===== src/rtl/clock_ctrl_fsm.sv =====
// -----------------------------------------------------------------------------
// clock_ctrl_fsm
// Front-panel controller for the digital clock time datapath. Six raw
// push-buttons are synchronised and debounced; their debounced press events
// drive a mode state machine that produces the datapath control signals.
// All logic runs in the 1 MHz datapath clock domain.
//
// Ports
//   clk        in   system clock, rising edge
//   rst        in   asynchronous active-low reset
//   btn_mode   in   raw button: step through the set modes
//   btn_up     in   raw button: increment (auto-repeats while held)
//   btn_down   in   raw button: decrement (auto-repeats while held)
//   btn_sw     in   raw button: enter/leave stopwatch
//   btn_hold   in   raw button: toggle stopwatch hold
//   btn_zone   in   raw button: cycle the time zone
//   mode[1:0]  out  00 run, 01 set hour, 10 set min, 11 set sec
//   increment  out  single-cycle increment pulse
//   decrement  out  single-cycle decrement pulse
//   stp        out  timekeeping stopped for setting
//   stpw       out  stopwatch display/run
//   hold       out  stopwatch frozen
//   USA/ENG/CHA/CAL out  one-hot zone select, all zero = local time
// -----------------------------------------------------------------------------
module clock_ctrl_fsm #(
    parameter int DEB_CYCLES   = 20000,
    parameter int REPEAT_DELAY = 500000,
    parameter int REPEAT_RATE  = 100000,
    parameter int CW           = 20
) (
    input  logic       clk,
    input  logic       rst,
    input  logic       btn_mode,
    input  logic       btn_up,
    input  logic       btn_down,
    input  logic       btn_sw,
    input  logic       btn_hold,
    input  logic       btn_zone,
    output logic [1:0] mode,
    output logic       increment,
    output logic       decrement,
    output logic       stp,
    output logic       stpw,
    output logic       hold,
    output logic       USA,
    output logic       ENG,
    output logic       CHA,
    output logic       CAL
);

    // Button index within the packed button vectors
    localparam int BM = 0;
    localparam int BU = 1;
    localparam int BD = 2;
    localparam int BS = 3;
    localparam int BH = 4;
    localparam int BZ = 5;

    localparam logic [CW-1:0] DEB_LAST   = CW'(DEB_CYCLES - 1);
    localparam logic [CW-1:0] DELAY_LAST = CW'(REPEAT_DELAY - 1);
    localparam logic [CW-1:0] RATE_LAST  = CW'(REPEAT_RATE - 1);

    typedef enum logic [2:0] {
        S_CLOCK,
        S_SET_H,
        S_SET_M,
        S_SET_S,
        S_STOPWATCH
    } state_e;

    // ------------------------------------------------------------------
    // Input path: 2-flop synchroniser + per-button debounce counter
    // ------------------------------------------------------------------
    logic [5:0]    btn_raw;
    logic [5:0]    sync1_q, sync2_q;
    logic [5:0]    deb_q, deb_d, deb_prev_q;
    logic [CW-1:0] deb_cnt_q [6];
    logic [CW-1:0] deb_cnt_d [6];
    logic [5:0]    press;

    assign btn_raw = {btn_zone, btn_hold, btn_sw, btn_down, btn_up, btn_mode};

    // NOTE: every variable written in an always_comb gets a default at the top,
    // so no path can leave it unassigned and infer a latch.
    always_comb begin
        for (int i = 0; i < 6; i++) begin
            deb_d[i]     = deb_q[i];
            deb_cnt_d[i] = '0;
            // The counter only runs while the synced level disagrees with the
            // debounced one; any agreement restarts the stability window.
            if (sync2_q[i] != deb_q[i]) begin
                if (deb_cnt_q[i] == DEB_LAST) begin
                    deb_d[i] = ~deb_q[i];
                end else begin
                    deb_cnt_d[i] = deb_cnt_q[i] + CW'(1);
                end
            end
        end
    end

    // One-cycle event while the debounced level has just gone high
    assign press = deb_q & ~deb_prev_q;

    // NOTE: sequential state uses non-blocking assignments so every flop
    // samples the pre-edge values regardless of statement order.
    always_ff @(posedge clk or negedge rst) begin
        if (!rst) begin
            sync1_q    <= '0;
            sync2_q    <= '0;
            deb_q      <= '0;
            deb_prev_q <= '0;
            // NOTE: the debounce counters are real state and must start from
            // zero, so this small array is reset like any other register.
            for (int i = 0; i < 6; i++) begin
                deb_cnt_q[i] <= '0;
            end
        end else begin
            sync1_q    <= btn_raw;
            sync2_q    <= sync1_q;
            deb_q      <= deb_d;
            deb_prev_q <= deb_q;
            for (int i = 0; i < 6; i++) begin
                deb_cnt_q[i] <= deb_cnt_d[i];
            end
        end
    end

    // ------------------------------------------------------------------
    // Mode state machine
    // ------------------------------------------------------------------
    state_e state_q, state_d;
    logic   state_change;
    logic   in_set;

    always_comb begin
        state_d = state_q;
        case (state_q)
            // mode has priority over sw when both arrive together
            S_CLOCK: begin
                if (press[BM])      state_d = S_SET_H;
                else if (press[BS]) state_d = S_STOPWATCH;
            end
            S_SET_H:     if (press[BM]) state_d = S_SET_M;
            S_SET_M:     if (press[BM]) state_d = S_SET_S;
            S_SET_S:     if (press[BM]) state_d = S_CLOCK;
            S_STOPWATCH: if (press[BM] || press[BS]) state_d = S_CLOCK;
            default:     state_d = S_CLOCK;
        endcase
    end

    assign state_change = (state_d != state_q);
    assign in_set       = (state_q == S_SET_H) || (state_q == S_SET_M) ||
                          (state_q == S_SET_S);

    // ------------------------------------------------------------------
    // Increment/decrement with auto-repeat (index 0 = up, 1 = down)
    // ------------------------------------------------------------------
    logic [CW-1:0] rep_cnt_q [2];
    logic [CW-1:0] rep_cnt_d [2];
    logic [1:0]    rep_arm_q, rep_arm_d;   // armed by a press in SET_x
    logic [1:0]    rep_ph_q, rep_ph_d;     // 0 = initial delay, 1 = repeat rate
    logic [1:0]    pulse;
    logic          both_held;

    assign both_held = deb_q[BU] & deb_q[BD];

    always_comb begin
        for (int k = 0; k < 2; k++) begin
            rep_cnt_d[k] = rep_cnt_q[k];
            rep_arm_d[k] = rep_arm_q[k];
            rep_ph_d[k]  = rep_ph_q[k];
            pulse[k]     = 1'b0;
            if (!deb_q[BU + k] || both_held || state_change) begin
                // Disarm: a fresh release + press is needed to start again
                rep_cnt_d[k] = '0;
                rep_arm_d[k] = 1'b0;
                rep_ph_d[k]  = 1'b0;
            end else if (press[BU + k] && in_set) begin
                rep_cnt_d[k] = '0;
                rep_arm_d[k] = 1'b1;
                rep_ph_d[k]  = 1'b0;
                pulse[k]     = 1'b1;
            end else if (rep_arm_q[k]) begin
                if (!rep_ph_q[k] && rep_cnt_q[k] == DELAY_LAST) begin
                    rep_cnt_d[k] = '0;
                    rep_ph_d[k]  = 1'b1;
                    pulse[k]     = 1'b1;
                end else if (rep_ph_q[k] && rep_cnt_q[k] == RATE_LAST) begin
                    rep_cnt_d[k] = '0;
                    pulse[k]     = 1'b1;
                end else begin
                    rep_cnt_d[k] = rep_cnt_q[k] + CW'(1);
                end
            end
        end
    end

    // ------------------------------------------------------------------
    // Registered outputs, computed from the next state
    // ------------------------------------------------------------------
    logic [1:0] mode_q, mode_d;
    logic       stp_q, stp_d;
    logic       stpw_q, stpw_d;
    logic       hold_q, hold_d;
    logic [3:0] zone_q, zone_d;            // {USA, ENG, CHA, CAL}
    logic       inc_q, dec_q;

    always_comb begin
        mode_d = 2'b00;
        stp_d  = 1'b0;
        stpw_d = 1'b0;
        case (state_d)
            S_SET_H:     begin mode_d = 2'b01; stp_d = 1'b1; end
            S_SET_M:     begin mode_d = 2'b10; stp_d = 1'b1; end
            S_SET_S:     begin mode_d = 2'b11; stp_d = 1'b1; end
            S_STOPWATCH: stpw_d = 1'b1;
            default:     ;
        endcase

        // Hold only toggles while staying in the stopwatch and is cleared on
        // the very edge that leaves it.
        hold_d = 1'b0;
        if (state_d == S_STOPWATCH) begin
            hold_d = hold_q ^ ((state_q == S_STOPWATCH) && press[BH]);
        end

        zone_d = zone_q;
        if ((state_q == S_CLOCK) && press[BZ]) begin
            case (zone_q)
                4'b0000: zone_d = 4'b1000;   // LOCAL -> USA
                4'b1000: zone_d = 4'b0100;   // USA   -> ENG
                4'b0100: zone_d = 4'b0010;   // ENG   -> CHA
                4'b0010: zone_d = 4'b0001;   // CHA   -> CAL
                default: zone_d = 4'b0000;   // CAL (or anything else) -> LOCAL
            endcase
        end
    end

    always_ff @(posedge clk or negedge rst) begin
        if (!rst) begin
            state_q   <= S_CLOCK;
            mode_q    <= 2'b00;
            stp_q     <= 1'b0;
            stpw_q    <= 1'b0;
            hold_q    <= 1'b0;
            zone_q    <= 4'b0000;
            inc_q     <= 1'b0;
            dec_q     <= 1'b0;
            rep_arm_q <= '0;
            rep_ph_q  <= '0;
            for (int k = 0; k < 2; k++) begin
                rep_cnt_q[k] <= '0;
            end
        end else begin
            state_q   <= state_d;
            mode_q    <= mode_d;
            stp_q     <= stp_d;
            stpw_q    <= stpw_d;
            hold_q    <= hold_d;
            zone_q    <= zone_d;
            inc_q     <= pulse[0];
            dec_q     <= pulse[1];
            rep_arm_q <= rep_arm_d;
            rep_ph_q  <= rep_ph_d;
            for (int k = 0; k < 2; k++) begin
                rep_cnt_q[k] <= rep_cnt_d[k];
            end
        end
    end

    assign mode                = mode_q;
    assign stp                 = stp_q;
    assign stpw                = stpw_q;
    assign hold                = hold_q;
    assign {USA, ENG, CHA, CAL} = zone_q;
    assign increment           = inc_q;
    assign decrement           = dec_q;

endmodule

===== config.mk =====
export PLATFORM = asap7
export DESIGN_NAME = clock_ctrl_fsm
export DESIGN_NICKNAME = d
export VERILOG_FILES = /design/src/rtl/clock_ctrl_fsm.sv
export SDC_FILE = /design/constraint.sdc
export NUM_CORES = 1
export LEC_CHECK = 0
export ABC_CLOCK_PERIOD_IN_PS = 440
export BUFFER_PORTS_ARGS = -buffer_cell BUFx2_ASAP7_75t_R
export CAP_MARGIN = 0
export CORE_AREA = 1.2 1.2 18.2 18.4
export CORNER = TC
export DETAILED_ROUTE_END_ITERATION = 10
export DIE_AREA = 0 0 19.4 19.6
export PLACE_DENSITY = 0.68
export SLEW_MARGIN = 20
export SYNTH_ARGS = -nofsm -noshare
export SYNTH_HDL_FRONTEND = slang
export SYNTH_SLANG_ARGS = --single-unit
export TNS_END_PERCENT = 20

===== constraint.sdc =====
# times in ps, capacitances in fF
create_clock -name clk -period 440 [get_ports clk]
set_input_delay 22 -clock clk [delete_from_list [all_inputs] [get_ports clk]]
set_output_delay 22 -clock clk [all_outputs]
set_load 1 [all_outputs]

==> results of run 1 <==
==> state kept, by name, summed over array words and instances, names as in the netlist <==
signal and cells:
deb_cnt_q 120, rep_cnt_q 40, deb_prev_q 6, deb_q 6, sync1_q 6, sync2_q 6
zone_q 4, rep_arm_q 2, rep_ph_q 2, state_q 2, decrement 1, hold 1
increment 1, mode 1, stp 1
==> worst register-to-register path, stage delays in order, from the launching register on <==
cell         delay, ps
DFFASRHQNx1         76
OR5x1               71
OR5x1               81
OR4x1               60
XOR2x2              41
AND2x4              18
==> power by group through the flow <==
| stage | combinational, mW | clock (mW) | sequential [mW] |
|---|---|---|---|
| 5_1_grt | 0.0519 | 0.403 | 0.314 |
| 6_report | 0.0481 | 0.381 | 0.314 |
| 3_3_place_gp | 0.0421 | 0 | 0.323 |
| 3_5_place_dp | 0.0424 | 0 | 0.323 |
| 4_1_cts | 0.0478 | 0.387 | 0.315 |
| 2_1_floorplan | 0.0287 | 0 | 0.322 |
==> cell usage in the layout, fill, tap and decap left out, types with 3 or more instances in the layout <==
cell and instances:
XOR2x2 37, OA21x2 11, AND4x1 22, AOI21x1 4, NAND2x1 83, BUFx10 18, OAI21x1 49, OR4x1 41
AO21x1 6, BUFx3 6, OR5x1 26, AND2x2 47, OR2x2 34, OR3x1 81, TIEHIx1 199, NOR2x1 11
AND3x2 3, INVx1 69, BUFx2 53, AND5x1 12, DFFASRHQNx1 199, NOR3x1 3, OA211x2 14, AND3x1 106
INVx6 3, XNOR2x2 7
==> final cells by class <==
| type | instances | area, um^2 | area share (%) |
|---|---|---|---|
| clock buffer | 21 | 3.79 | 2.34 |
| timing repair buffer | 59 | 4.67 | 2.88 |
| inverter | 69 | 3.02 | 1.86 |
| tap | 126 | 3.67 | 2.27 |
| sequential | 199 | 75.4 | 46.6 |
| tie | 199 | 8.70 | 5.38 |
| clock inverter | 9 | 0.875 | 0.540 |
| multi-input combinational | 609 | 61.7 | 38.1 |
==> cells by family after synthesis <==
logic type,count (synthesis),synth area share (%)
buffers and inverters,93,3.45
AO/OA/AOI/OAI,92,7.55
other,1,0.0308
XOR/XNOR,45,5.09
flip-flops,199,53.1
AND/OR/NAND/NOR,472,30.8
==> routing by layer <==
metal  wire length (um)  part of all wire, %
M4                  133                  5.9
M3                 1170                   52
M2                  916                   41
M7                    0                    0
M6                    0                    0
M5                   34                  1.5
==> how the worst max path moves through the flow <==
stage                       start       endpoint  slack (ps)  cells past startpoint
CTS                 deb_cnt_q[20]  deb_cnt_q[38]          74                      5
floorplan           deb_cnt_q[20]  deb_cnt_q[38]         101                      6
detailed placement  deb_cnt_q[20]  deb_cnt_q[38]          81                      5
global placement    deb_cnt_q[20]  deb_cnt_q[38]          85                      5
finish              deb_cnt_q[20]  deb_cnt_q[38]          72                      5
global route        deb_cnt_q[20]  deb_cnt_q[38]          62                      5
==> Yosys cell counts (all sizes together) <==
master,instances,area [um^2]
NAND3,2,0.321
INV,69,3.02
OAI22,2,0.292
NAND2,83,7.26
OA31,1,0.219
OA21,11,1.12
BUF,24,1.88
XOR2,37,5.93
AO32,1,0.117
AOI21,4,0.467
AND5,12,1.40
OR2,34,2.97
AO21,6,0.525
OR3,81,7.09
OA211,14,1.63
AOI221,1,0.204
OR5,26,3.03
OR4,41,4.18
OAI21,49,5.72
DFFASRHQN,199,75.4
AND4,22,2.25
AND2,48,4.26
AO221,1,0.146
AOI22,2,0.292
TIEHI,1,0.0437
AND3,109,9.58
NOR3,3,0.481
XNOR2,8,1.30
NOR2,11,0.962
==> through the flow <==
stage | setup WS (ps) | hold slack, ps
finish | 72.3 | 4.04
global route | 61.5 | 4.74
CTS | 73.7 | 5.01
detailed placement | 80.8 | 27.5
global placement | 84.6 | 27.4
floorplan | 101 | 0.837
==> results.md, run 1 <==
* Status: finished clean
* I/O pin count at 19
* Cell count after synthesis at 902
* WL/cell at 1.75 um
* TNS Setup at 0 ps
* Slew margin rel. at 35.2%
* CTS tree: built
* Slew Viols, Final at 0
* Area delta synth->final at 13.9%
* Crit path max-delay family: simple AND/OR/NAND/NOR gates
* # DRC at 0
* Pwr dens at 4590 nW/um^2
* Crit path kind: register to register
* Period Utilization, post-route at 83.6%
* Non-filler instance count after layout at 1,291
* M3 usage at 15.1%
* Setup bufs post-CTS at 0
* WP data arrival at 435 ps
* # clock sinks at 199
* Routed Antenna Nets at 0
* Switch share at 31.5%
* Total routed wirelength at 2260 um
* Worst Path Buf+Inv at 0
* Die X at 19.4 um
* P_leak at 111 nW
* GR peak layer: M2
* Root Driver: BUFx4
* Dpl hpwl at 1540 um
* RSZ-0062 raised after global routing: no
* Post-synth cell types at 34
* Number of placement rows at 63
* Skew final at 7.50 ps
* Worst-path maximum fanout at 10
* M2 layer usage reported by global route at 17.7%
* Yosys warns at 1
* Max-cap violations at 0
* Share of layout cells above drive strength 1 at 20.9%
* Placed Cells incl. Taps at 1,227
* Core area at 288 um^2
* Initial core utilization at 49.3%
* Most used cell, CP: OR5x1
* R2R Setup Slk at 72 ps
* R2R Path Start: deb_cnt_q[20]
* Placer Congestion at 0.533
* Cell Area, Synth at 142 um^2
* Syn avg cell area at 0.158 um^2
* Die height at 19.6 um
* Tmin final at 368 ps
* Maximum clock path buffer count at 2
* Tightest Hold Check Type: primary input to asynchronous set/reset pin
* Iter 0 DRT Violations at 277
* Crit start category: register
* Worst-Skew Late Latency at 88 ps
* Logic pwr share at 6.5%
* DIE AREA at 380 um^2
* Reg2Reg Depth at 5
* R2r endpoint: deb_cnt_q[38]
* Post-synthesis sequential area ratio at 53.1%
* #FFs+latches synth at 199
* Power Total at 0.744 mW
* Worst vdd ir at 2.66 mV
* CP peak stage delay at 80 ps
* Antenna diode count at 0
* Htree depth at 4
* GRT Total Usage at 7.40%
* Sw Pwr at 0.234 mW
* Slew @ Worst Pin at 207 ps
* Pre-antenna DRT Iters at 4
* Critical Path, Cell by Cell: OR5x1 > OR5x1 > OR4x1 > XOR2x2 > AND2x4
* Fillcell total at 1,507
* Internal power at 0.509 mW
* Placement Cell Area at 155 um^2
* Worst endpoint required time at 507 ps
* Slowest cell on crit path: OR5x1
* Reg clk slew, reported paths at 21 ps
* Vias in the first global route at 8,346
* Total CTS buffers at 17
* M4 GRT Util at 1.58%
* Hold-fix buffers, CTS at 34
* Endpoints failing setup at 0
* Final-report hold violation count at 0
* IO buf count at 18
* Routed vias at 9,222
* Largest net degree at the start of global routing at 97
* Max Clock Freq at 2.72 GHz
* Finished Cell Area at 162 um^2
* Global-route wire length before repair at 3830 um
* Post-DR vias/cell at 7.14
* GRT overflow at 0
* Final core utilization at 56.1%
* Part of the power in the clock network at 51.3%
* Final net count at 1,162
* Sequential share of power at 42.3%
* Crit end category: register
Note: power is estimated with default switching activity, not from simulation.
==> run 2: changes to the inputs <==
Settings changed: ABC_CLOCK_PERIOD_IN_PS 440 to 376.
Clock period 440 ps to 376 ps, I/O delays scaled along.
==> results.md, run 2 (same netlist as run 1, synthesis figures left out) <==
* Status: finished clean
* Logic pwr share at 6.4% (about the same)
* Most used cell, CP: OR5x1
* RSZ-0062 raised after global routing: no
* Worst-Skew Late Latency at 88 ps (about the same)
* M4 GRT Util at 1.54% (-0.040 points)
* Setup bufs post-CTS at 0 (unchanged)
* Die X at 19.4 um (unchanged)
* M3 usage at 14.9% (-0.23 points)
* Vias in the first global route at 8,299 (-0.56%)
* Worst endpoint required time at 444 ps (-63 ps)
* Root Driver: BUFx4
* Largest net degree at the start of global routing at 85 (-12%)
* Min Hold Slack at 2.73 ps (-1.32 ps)
* Iter 0 DRT Violations at 228 (-18%)
* Antenna diode count at 0 (unchanged)
* Placer Congestion at 0.550 (+3.1%)
* I/O pin count at 19 (unchanged)
* GRT overflow at 0 (unchanged)
* Part of the power in the clock network at 52.3% (+1.0 points)
* Reg clk slew, reported paths at 18 ps (-3 ps)
* M4 wire length at 137 um (+3.0%)
* M3 Wirelength at 1170 um (-0.60%)
* Slew @ Worst Pin at 173 ps (-34.1 ps)
* Crit path kind: register to register
* Core area at 288 um^2 (unchanged)
* Commonest cells after routing, fill and taps aside: 199 x DFFASRHQNx1, 199 x TIEHIx1, 106 x AND3x1, 83 x NAND2x1, 81 x OR3x1
* Max reg flops at 120 (unchanged)
* Sw Pwr at 0.291 mW (+24%)
* Post-DR vias/cell at 7.00 (-2.0%)
* Placed Cells incl. Taps at 1,240 (+1.1%)
* WP data arrival at 414 ps (-20 ps)
* Final core utilization at 57.0% (+0.86 points)
* Final net count at 1,175 (+1.1%)
* CTS tree: built
* WL/cell at 1.73 um (-1.2%)
* Worst vdd ir at 3.28 mV (+23%)
* Non-filler instance count after layout at 1,306 (+1.2%)
* Max Clock Freq at 2.89 GHz (+6.2%)
* Slowest cell on crit path: DFFASRHQNx1
* DIE AREA at 380 um^2 (unchanged)
* M2 WL at 915 um (-0.11%)
* Tightest Hold Check Type: primary input to asynchronous set/reset pin
* Total CTS buffers at 17 (unchanged)
* Largest Register: deb_cnt_q
* Sequential share of power at 41.3% (-1.0 points)
* Critical Path, Cell by Cell: OR5x1 > OR4x1 > OR5x1 > XOR2x2 > AND2x2
* Pwr dens at 5410 nW/um^2 (+18%)
* TNS Setup at 0 ps (unchanged)
* CP peak stage delay at 75 ps (-6 ps)
* Skew final at 6.87 ps (-0.633 ps)
* Switch share at 32.7% (+1.2 points)
* M2 layer usage reported by global route at 17.8% (+0.080 points)
* Worst-path maximum fanout at 8 (-2)
* Die height at 19.6 um (unchanged)
* Internal power at 0.599 mW (+18%)
* Routed Antenna Nets at 0 (unchanged)
* Global-route wire length before repair at 3810 um (-0.50%)
* Dpl hpwl at 1540 um (-0.17%)
* IO buf count at 18 (unchanged)
* Crit start category: register
* # DRC at 0 (unchanged)
* Pre-antenna DRT Iters at 4 (unchanged)
* Number of placement rows at 63 (unchanged)
* Htree depth at 4 (unchanged)
* Max-cap violations at 0 (unchanged)
* Crit end category: register
* Maximum clock path buffer count at 2 (unchanged)
* Slew margin rel. at 45.9% (+11 points)
* # clock sinks at 199 (unchanged)
* Tmin final at 346 ps (-21.5 ps)
* Slew Viols, Final at 0 (unchanged)
* Area delta synth->final at 15.7%
* GR peak layer: M2
* Initial core utilization at 49.3% (unchanged)
* Period Utilization, post-route at 92.1% (+8.5 points)
* GRT Total Usage at 7.34% (-0.063 points)
* Final-report hold violation count at 0 (unchanged)
* Total routed wirelength at 2260 um (about the same)
* Endpoints failing setup at 0 (unchanged)
* P_leak at 114 nW (+2.7%)
* Top flop regs: deb_cnt_q x120, rep_cnt_q x40
* Share of layout cells above drive strength 1 at 21.9% (+1.0 points)
* Routed vias at 9,140 (-0.89%)
## run 2: cell types whose count changed in the layout (fill, tap and decap cells not counted), sizes merged
cell and change:
CKINVDC +5, BUF +11, INV -1
## run 2: timing repair
item	in CTS	in global routing
endpoints found under the setup margin	0	0
endpoints found under the hold margin	90	0
hold buffers	34	0
## run 2: cell type report
class	instances	area, um^2
clock inverters	13	2.38
well taps	126	3.67
multi-input cells	609	61.7
fillers	1550	124
clock buffers	19	3.65
inverters	69	3.02
flip-flops and latches	199	75.4
repair buffers	72	5.80
tie cells	199	8.70
## run 2: path summary, 6_finish.rpt
kind,from,to,slack (ps),cells after the start
worst max-delay path,deb_cnt_q[61],deb_cnt_q[78],30,5
max in group asynchronous,rst,deb_cnt_q[53],297,5
worst max register to register,deb_cnt_q[61],deb_cnt_q[78],30,5
min in group clk,btn_hold,sync1_q[4],15,6
worst min register to register,sync1_q[3],sync2_q[3],45,1
worst min-delay path,rst,deb_cnt_q[1],3,5
## run 2: metal layers
| layer | vias up | share of wire [%] |
|---|---|---|
| M5 | 0 | 1.6 |
| M6 | 0 | 0 |
| M1 | 3505 | - |
| M3 | 318 | 52 |
| M2 | 5287 | 41 |
| M7 | - | 0 |
| M4 | 30 | 6.1 |
## run 2: critical path, delay by kind of cell, from the launching register on
| family | cells | cell delay, ps |
|---|---|---|
| XOR/XNOR | 1 | 41 |
| AND/OR/NAND/NOR | 4 | 212 |
| flip-flops | 1 | 75 |
## run 2: power groups by stage
stage,logic (mW),registers [mW],clock network (mW)
finish,0.0571,0.367,0.466
global route,0.0616,0.367,0.493
CTS,0.0568,0.368,0.474
detailed placement,0.0503,0.378,0
global placement,0.0503,0.377,0
floorplan,0.0336,0.377,0
## run 2: per-stage QoR
| stage | instance area, um^2 | power, mW | worst slack, ps |
|---|---|---|---|
| after detailed placement | 156 | 0.428 | 37.4 |
| after global placement | 156 | 0.428 | 41.0 |
| after global routing | 164 | 0.922 | 23.5 |
| after CTS | 164 | 0.898 | 29.6 |
| after floorplan | 151 | 0.411 | 36.5 |
| final | 164 | 0.890 | 29.8 |
==> run 3: changes to the inputs <==
Settings changed: ABC_CLOCK_PERIOD_IN_PS 376 to 370.
Clock period 376 ps to 370 ps, I/O delays scaled along.
==> results.md, run 3 (same netlist as run 1, synthesis figures left out) <==
* Tightest Hold Check Type: primary input to asynchronous set/reset pin
* Die X at 19.4 um (unchanged)
* Dpl hpwl at 1530 um (-0.55%)
* Internal power at 0.615 mW (+2.7%)
* Share of layout cells above drive strength 1 at 22.1% (+0.13 points)
* Slew margin rel. at 49.0% (+3.1 points)
* Final net count at 1,177 (+0.17%)
* Switch share at 32.0% (-0.68 points)
* Slew Viols, Final at 0 (unchanged)
* Htree depth at 4 (unchanged)
* Period Utilization, post-route at 92.5% (+0.43 points)
* Sw Pwr at 0.290 mW (-0.41%)
* I/O pin count at 19 (unchanged)
* Setup bufs post-CTS at 0 (unchanged)
* Global-route wire length before repair at 3890 um (+2.1%)
* Post-DR vias/cell at 7.03 (+0.38%)
* Top flop regs: deb_cnt_q x120, rep_cnt_q x40
* Placer Congestion at 0.543 (-1.3%)
* Endpoints failing setup at 0 (unchanged)
* Max Clock Freq at 2.92 GHz (+1.1%)
* Hold-fix buffers, CTS at 35 (+2.9%)
* Crit start category: register
* Number of placement rows at 63 (unchanged)
* Crit path kind: register to register
* Final-report hold violation count at 0 (unchanged)
* Routed Antenna Nets at 0 (unchanged)
* WL/cell at 1.74 um (+1.0%)
* Sequential share of power at 41.2% (about the same)
* Worst-path maximum fanout at 7 (-1)
* WP data arrival at 409 ps (-5 ps)
* Skew final at 6.79 ps (-0.0788 ps)
* Area delta synth->final at 15.8% (about the same)
* Tmin final at 342 ps (-3.92 ps)
* TNS Setup at 0 ps (unchanged)
* Largest Register: deb_cnt_q
* Worst endpoint required time at 437 ps (-8 ps)
* Crit end category: register
* Vias in the first global route at 8,370 (+0.86%)
* RSZ-0062 raised after global routing: no
* # clock sinks at 199 (unchanged)
* Pre-antenna DRT Iters at 4 (unchanged)
* Core area at 288 um^2 (unchanged)
* Worst vdd ir at 3.12 mV (-4.9%)
* Total CTS buffers at 17 (unchanged)
* Logic pwr share at 6.6% (+0.2 points)
* Total routed wirelength at 2280 um (+1.2%)
* Root Driver: BUFx4
* Max-cap violations at 0 (unchanged)
* Status: finished clean
* Initial core utilization at 49.3% (unchanged)
* # DRC at 0 (unchanged)
* Slew @ Worst Pin at 163 ps (-9.82 ps)
* Min Hold Slack at 6.39 ps (+3.66 ps)
* Max reg flops at 120 (unchanged)
* Reg clk slew, reported paths at 18 ps (about the same)
* DIE AREA at 380 um^2 (unchanged)
* GRT overflow at 0 (unchanged)
* Antenna diode count at 0 (unchanged)
* Commonest cells after routing, fill and taps aside: 199 x DFFASRHQNx1, 199 x TIEHIx1, 106 x AND3x1, 83 x NAND2x1, 81 x OR3x1
* CTS tree: built
* Part of the power in the clock network at 52.1% (-0.2 points)
* Die height at 19.6 um (unchanged)
* Maximum clock path buffer count at 2 (unchanged)
* Worst-Skew Late Latency at 87 ps (about the same)
* GRT Total Usage at 7.49% (+0.15 points)
* Pwr dens at 5500 nW/um^2 (+1.6%)
* Largest net degree at the start of global routing at 139 (+64%)
* P_leak at 115 nW (+0.83%)
* Iter 0 DRT Violations at 230 (+0.88%)
* IO buf count at 18 (unchanged)
* Routed vias at 9,189 (+0.54%)
run 3: power by group through the flow:
stage | sequential, mW | combinational, mW | clock, mW
2_1_floorplan | 0.383 | 0.0341 | 0
3_3_place_gp | 0.383 | 0.0514 | 0
3_5_place_dp | 0.383 | 0.0514 | 0
4_1_cts | 0.373 | 0.0580 | 0.480
5_1_grt | 0.373 | 0.0648 | 0.498
6_report | 0.373 | 0.0600 | 0.472
run 3: cell type report:
cell class                 count  area (um^2)
timing repair buffer          74         6.37
tie                          199         8.70
multi-input combinational    609         61.7
inverter                      69         3.02
clock buffer                  21         3.86
tap                          126         3.67
clock inverter                11         1.72
fill                        1479          124
sequential                   199         75.4
run 3: worst max-delay path, stage by stage, from the launching register on:
cell         delay (ps)
DFFASRHQNx1          79
OR4x1                58
OR4x1                60
OR5x1                66
XOR2x2               40
AND2x2               19
run 3: stage by stage:
step / power, mW / std cells / area, um^2 / worst slack, ps / utilization (%)
6_report: 0.905 / 1308 / 165 / 27.7 / 57.0
2_1_floorplan: 0.417 / 1100 / 151 / 30.5 / -
4_1_cts: 0.911 / 1307 / 164 / 28.2 / 56.9
5_1_grt: 0.936 / 1308 / 165 / 19.1 / 57.0
3_5_place_dp: 0.435 / 1240 / 156 / 33.8 / 54.0
3_3_place_gp: 0.435 / 1240 / 156 / 37.7 / 54.0
run 3: final timing paths:
kind | startpoint | end | slack (ps) | depth (start not counted)
worst min-delay path | rst | deb_cnt_q[28] | 6 | 6
max in group asynchronous | rst | deb_cnt_q[68] | 214 | 7
worst max register to register | deb_cnt_q[40] | deb_cnt_q[58] | 28 | 5
worst min register to register | sync1_q[5] | sync2_q[5] | 45 | 1
worst max-delay path | deb_cnt_q[40] | deb_cnt_q[58] | 28 | 5
min in group clk | btn_hold | sync1_q[4] | 17 | 6
run 3: routing by layer:
layer  vias up  track usage, %  routed length, um
M1        3508               -                  -
M2        5277            18.2                947
M3         369            15.3               1160
M4          35            1.52                140
M5           0            1.66                 35
M6           0               0                  0
M7           -               0                  0
